==> config.mk <==
export PLATFORM = ihp-sg13g2
export DESIGN_NAME = write_buffer
export DESIGN_NICKNAME = d
export VERILOG_FILES = /design/src/rtl/write_buffer.sv
export SDC_FILE = /design/constraint.sdc
export NUM_CORES = 2
export LEC_CHECK = 0
export CAP_MARGIN = 20
export CORE_UTILIZATION = 67
export CTS_CLUSTER_DIAMETER = 200
export DETAILED_ROUTE_END_ITERATION = 8
export DONT_BUFFER_PORTS = 1
export PLACE_DENSITY = 0.87
export SETUP_SLACK_MARGIN = 0.05
export SYNTH_ARGS = -nofsm -noshare
export SYNTH_HDL_FRONTEND = slang
export SYNTH_SLANG_ARGS = --single-unit
export TNS_END_PERCENT = 20
==> constraint.sdc <==
create_clock -name clk -period 4.9 [get_ports clk]
set_input_delay 0.98 -clock clk [delete_from_list [all_inputs] [get_ports clk]]
set_output_delay 0.98 -clock clk [all_outputs]
set_load 0.01 [all_outputs]
==> src/rtl/write_buffer.sv <==
`default_nettype none
// +----------------------------------------------------------------------------+
// | write_buffer : posted-write FIFO between D-cache and memory arbiter         |
// |   Optional read-hit forwarding is enabled by defining WRITE_BUFFER_FWD_EN.  |
// |   Revision: 1.0                                                             |
// +----------------------------------------------------------------------------+
`ifndef MEMORY_WIDTH
`define MEMORY_WIDTH 128
`endif

module write_buffer #(
  parameter int WIDTH       = `MEMORY_WIDTH,
  parameter int DEPTH       = 4,
  parameter int OFFSET_BITS = $clog2(WIDTH/8)
) (
  input  logic             clk,
  input  logic             reset,
  input  logic             c_write_req,
  input  logic [31:0]      c_write_addr,
  input  logic [WIDTH-1:0] c_write_data,
  output logic             c_write_ack,
  input  logic             c_read_req,
  input  logic [31:0]      c_read_addr,
  output logic [WIDTH-1:0] c_read_data,
  output logic             c_read_ack,
  output logic             m_write_req,
  output logic [31:0]      m_write_addr,
  output logic [WIDTH-1:0] m_write_data,
  input  logic             m_write_ack,
  output logic             m_read_req,
  output logic [31:0]      m_read_addr,
  input  logic [WIDTH-1:0] m_read_data,
  input  logic             m_read_ack,
  output logic             empty,
  output logic             full
);

  localparam int PTR_W = $clog2(DEPTH);
  localparam int CNT_W = PTR_W + 1;

  typedef enum logic [0:0] {D_IDLE, D_ISSUE} drain_t;
  typedef enum logic [2:0] {R_IDLE, R_FWD, R_HOLD, R_MEM, R_ACK} read_t;

  logic [31:0]      r_addr [DEPTH];
  logic [WIDTH-1:0] r_data [DEPTH];
  logic [PTR_W-1:0] r_head;
  logic [PTR_W-1:0] r_tail;
  logic [CNT_W-1:0] r_count;
  drain_t           r_dstate;
  read_t            r_rstate;

  logic             r_wr_ack;
  logic             r_mw_req;
  logic [31:0]      r_mw_addr;
  logic [WIDTH-1:0] r_mw_data;
  logic             r_cr_ack;
  logic [WIDTH-1:0] r_cr_data;
  logic             r_mr_req;
  logic [31:0]      r_mr_addr;

  logic             w_wr_hit;
  logic [PTR_W-1:0] w_wr_idx;
  logic             w_rd_hit;
  logic [PTR_W-1:0] w_rd_idx;
  logic [PTR_W-1:0] w_idx;
  logic             w_full;
  logic             w_accept;
  logic             w_push;
  logic             w_pop;
  logic [WIDTH-1:0] w_head_data;

  // Scan oldest to youngest so the last hit found is the youngest match.
  always_comb begin
    w_wr_hit = 1'b0;
    w_wr_idx = '0;
    w_rd_hit = 1'b0;
    w_rd_idx = '0;
    w_idx    = '0;
    for (int i = 0; i < DEPTH; i++) begin
      w_idx = r_head + PTR_W'(i);
      if (CNT_W'(i) < r_count) begin
        if ((r_addr[w_idx][31:OFFSET_BITS] == c_write_addr[31:OFFSET_BITS]) &&
            !((i == 0) && (r_dstate == D_ISSUE))) begin
          w_wr_hit = 1'b1;
          w_wr_idx = w_idx;
        end
        if (r_addr[w_idx][31:OFFSET_BITS] == c_read_addr[31:OFFSET_BITS]) begin
          w_rd_hit = 1'b1;
          w_rd_idx = w_idx;
        end
      end
    end
  end

  assign w_full   = (r_count == CNT_W'(DEPTH));
  assign w_accept = c_write_req & ~r_wr_ack & (w_wr_hit | ~w_full);
  assign w_push   = w_accept & ~w_wr_hit;
  assign w_pop    = (r_dstate == D_ISSUE) & m_write_ack;

  // A coalesce into the head on the same edge the drain launches must not be lost.
  assign w_head_data = (w_accept && w_wr_hit && (w_wr_idx == r_head)) ? c_write_data
                                                                      : r_data[r_head];

  always_ff @(posedge clk) begin
    if (w_push) begin
      r_addr[r_tail] <= c_write_addr;
      r_data[r_tail] <= c_write_data;
    end else if (w_accept) begin
      r_data[w_wr_idx] <= c_write_data;
    end
  end

  always_ff @(posedge clk) begin
    if (reset) begin
      r_head   <= '0;
      r_tail   <= '0;
      r_count  <= '0;
      r_wr_ack <= 1'b0;
    end else begin
      r_wr_ack <= w_accept;
      if (w_push) r_tail <= r_tail + 1'b1;
      if (w_pop)  r_head <= r_head + 1'b1;
      r_count <= r_count + CNT_W'(w_push) - CNT_W'(w_pop);
    end
  end

  always_ff @(posedge clk) begin
    if (reset) begin
      r_dstate  <= D_IDLE;
      r_mw_req  <= 1'b0;
      r_mw_addr <= '0;
      r_mw_data <= '0;
    end else begin
      case (r_dstate)
        D_IDLE: begin
          if (r_count != '0) begin
            r_dstate  <= D_ISSUE;
            r_mw_req  <= 1'b1;
            r_mw_addr <= r_addr[r_head];
            r_mw_data <= w_head_data;
          end
        end
        D_ISSUE: begin
          if (m_write_ack) begin
            r_dstate <= D_IDLE;
            r_mw_req <= 1'b0;
          end
        end
        default: r_dstate <= D_IDLE;
      endcase
    end
  end

  always_ff @(posedge clk) begin
    if (reset) begin
      r_rstate  <= R_IDLE;
      r_cr_ack  <= 1'b0;
      r_cr_data <= '0;
      r_mr_req  <= 1'b0;
      r_mr_addr <= '0;
    end else begin
      r_cr_ack <= 1'b0;
      case (r_rstate)
        R_IDLE: begin
          // The request is still high during the ack pulse; do not restart on it.
          if (c_read_req && !r_cr_ack) begin
            if (w_rd_hit) begin
`ifdef WRITE_BUFFER_FWD_EN
              r_rstate <= R_FWD;
`else
              r_rstate <= R_HOLD;
`endif
            end else begin
              r_rstate  <= R_MEM;
              r_mr_req  <= 1'b1;
              r_mr_addr <= c_read_addr;
            end
          end
        end
`ifdef WRITE_BUFFER_FWD_EN
        R_FWD: begin
          if (w_rd_hit) begin
            r_cr_data <= r_data[w_rd_idx];
            r_cr_ack  <= 1'b1;
            r_rstate  <= R_IDLE;
          end else begin
            r_rstate  <= R_MEM;
            r_mr_req  <= 1'b1;
            r_mr_addr <= c_read_addr;
          end
        end
`endif
        R_HOLD: begin
          if (!w_rd_hit) begin
            r_rstate  <= R_MEM;
            r_mr_req  <= 1'b1;
            r_mr_addr <= c_read_addr;
          end
        end
        R_MEM: begin
          if (m_read_ack) begin
            r_cr_data <= m_read_data;
            r_cr_ack  <= 1'b1;
            r_mr_req  <= 1'b0;
            r_rstate  <= R_ACK;
          end
        end
        R_ACK:   r_rstate <= R_IDLE;
        default: r_rstate <= R_IDLE;
      endcase
    end
  end

  assign c_write_ack  = r_wr_ack;
  assign c_read_ack   = r_cr_ack;
  assign c_read_data  = r_cr_data;
  assign m_write_req  = r_mw_req;
  assign m_write_addr = r_mw_addr;
  assign m_write_data = r_mw_data;
  assign m_read_req   = r_mr_req;
  assign m_read_addr  = r_mr_addr;
  assign empty        = (r_count == '0);
  assign full         = w_full;

endmodule

`default_nettype wire

==> flow_summary.yaml <==
status:
  status: "complete, but fails checks"
  violations: "max-fanout violations"
worst_hold_path:
  hold_path_class: "flip-flop to flip-flop"
yosys:
  yosys-top-cells-area: "dfrbpq_1 54%, mux2_1 19%, mux4_1 7.2%, nand2_1 4.4%, buf_1 3.0%"
  yosys.area.top_type_share: 0.540
  yosys.area.top_type: "dfrbpq_1"
  synth_cell_type_count: 39
  synth-simple-area-share: 0.0694
  synth-xor-area-share: 0.0283
  ys_seq_area_frac: 0.540
  synth_cells: 4374
  synth.area.mux_share: 0.262
  synth_comb_area_leader: "multiplexers"
  syn-cell-area_sq_um: 100000
  yosys.cell_count.top_type: "dfrbpq_1"
  synth_area_per_cell_sq_um: 23.0
  synth_ff_type: "dfrbpq_1"
  synth_warnings: 1
  synth_seq_cells: 1106
  synth-compound-area-share: 0.0356
  netlist_top_cells_count: "1106 x dfrbpq_1, 1044 x mux2_1, 605 x nand2_1, 416 x buf_1, 323 x a21oi_1"
critical_path:
  crit_slowest_cell: "o21ai_1"
  arrival_ns: 4.43
  crit_buf_inv: 5
  cp-end-kind: "flip-flop"
  path_class: "flip-flop to flip-flop"
  worstPathCellList: "buf_2, buf_2, buf_1, mux4_1, xnor2_1, nand4_1, nor3_2, nand4_1, nor3_2, or4_2, nor3_2, and2_1, o21ai_1, buf_1, buf_1, mux2_1"
  cp-start-kind: "flip-flop"
  crit_required_ns: 5.18
  worst-path-max-fanout: 8
  critical-path-top-delay-family: "simple AND/OR/NAND/NOR gates"
  cpPeakStageDelay_ns: 0.72
timing:
  hold_violations: 0
  worst_slew_pin_slew_ns: 0.951
  tns_ns: 0
  drv_fanout: 1
  max_slew_margin: 0.621
  finalCritPeriodShare: 0.846
  fmax_ghz: 0.241
  setup_viol: 0
  rsz0062_at_grt: "false"
  skew_ns: 0.0156
  period_needed_ns: 4.14
  slew_violations: 0
  layout_setup_ws_ns: 0.755
clock_tree:
  cts.sinks: 1106
  htreeDepth: 5
  numCtsBuffers: 188
  clkLatencyLatePin_ns: 0.41
  cts_tree: "built"
  cts_resized: 0
  clockBufferDepth: 4
  holdBufCountCts: 0
  clkTransAtPathRegs_ns: 0.02
  cts_setup_buffers: 0
  cts_root_buffer: "buf_16"
layout:
  post-route-util: 0.764
  drive_gt1_frac: 0.0426
  postLayoutCellArea_sq_um: 114000
  areaGrowthSynthToFinish_pct: 13.3
  num-nets-final: 5804
  n_antenna_cell: 0
route:
  dr_wl_metal4_microns: 9690
  wl_metal3_microns: 91200
  drtPass1Iterations: 6
  routedWlPerCell_microns: 38.1
  first_iter_violations: 2821
  metal2Wirelength_microns: 108000
  post-route-drc-count: 0
  ant_nets: 0
  drt_wl_total_microns: 209000
  num_vias: 36200
  viasPerCell: 6.59
power:
  ir_worst_vdd_uv: 11200
  power_density_nw_per_um2: 302
  finalPower_uw: 34300
  p_leak_uw: 3.11
global_route:
  grt_max_degree: 337
  globalRouteOverflowTotal: 0
  grt_antenna_before_repair: 0
  grt_pass1_vias: 37100
  grt_util_all_layers: 0.147
  grt_pass1_wl_microns: 306000
floorplan:
  num_rows: 102
  taps: 0
  initial_core_util: 0.674
  ios: 652
  dieArea_sq_um: 178000
  die_width_microns: 422
  core_sq_um: 149000
  die_h_microns: 422
placement:
  dp_hpwl_microns: 152000
  gp_congestion: 0.642
  io_buffers: 0
  dp_slack_ns: 0.746
  postPlaceCellArea_sq_um: 105000
run:
  maxCapViolations: 0
## layout make-up
class | count | area [sq um]
timing repair buffer | 355 | 2620
clock buffer | 200 | 9070
sequential | 1106 | 54200
inverter | 41 | 223
multi-input combinational | 2680 | 39700
tie | 1106 | 8030
fill | 5205 | 35200
## stage by stage
stage / hold WS, ns / std cells
global route: 0.279 / 5488
global placement: 0.263 / 5288
detailed placement: 0.271 / 5288
finish: 0.273 / 5488
floorplan: 0.251 / 5479
CTS: 0.254 / 5488
## path summary, 6_finish.rpt
path                             from                  endpoint  slack, ns  cells after the start
min          r_rstate[2]$_SDFFE_PP0P_  r_rstate[1]$_SDFFE_PP0P_       0.27                      1
max            r_head[1]$_SDFFE_PP0P_  r_data[2][100]$_DFFE_PP_       0.76                     16
min reg2reg  r_rstate[2]$_SDFFE_PP0P_  r_rstate[1]$_SDFFE_PP0P_       0.27                      1
max reg2reg    r_head[1]$_SDFFE_PP0P_  r_data[2][100]$_DFFE_PP_       0.76                     16
## layout by cell type (no fill, tap or decap), drive strengths merged
master / synthesis / routed
and2: 18 / 18
a21o: 10 / 10
nor2: 47 / 47
nand2: 607 / 607
a221oi: 8 / 8
or3: 1 / 1
dfrbpq: 1106 / 1106
a22oi: 21 / 21
tiehi: 1 / 1106
and4: 4 / 4
xnor2: 152 / 152
nor4: 35 / 35
or4: 4 / 4
o21ai: 19 / 19
nand4: 39 / 39
inv: 41 / 41
nor3: 15 / 15
or2: 16 / 16
mux2: 1047 / 1047
buf: 546 / 555
nor2b: 37 / 37
a21oi: 323 / 323
xor2: 44 / 44
mux4: 191 / 191
nand3: 13 / 13
and3: 6 / 6
nand3b: 2 / 2
nand2b: 21 / 21
## report_power, final
group          total, uW  switching [uW]  internal (uW)
clock network       8780            2850           5930
registers          18400            1520          16800
logic               7180            3330           3850
total              34300            7700          26600
## layer usage
layer / track usage / vias to the layer above / part of all wire
Metal5: 0.000440 / - / 0.0028
Metal4: 0.00722 / 73 / 0.046
Metal3: 0.229 / 1329 / 0.44
Metal2: 0.363 / 17400 / 0.51
Metal1: - / 17400 / -
## kinds of logic after synthesis
family,count (synthesis)
other cells,1
buf+inv,587
compound gates,381
xor+xnor,196
flops,1106
simple gates,865
mux,1238
No activity file was read; power rests on OpenSTA's default activity.
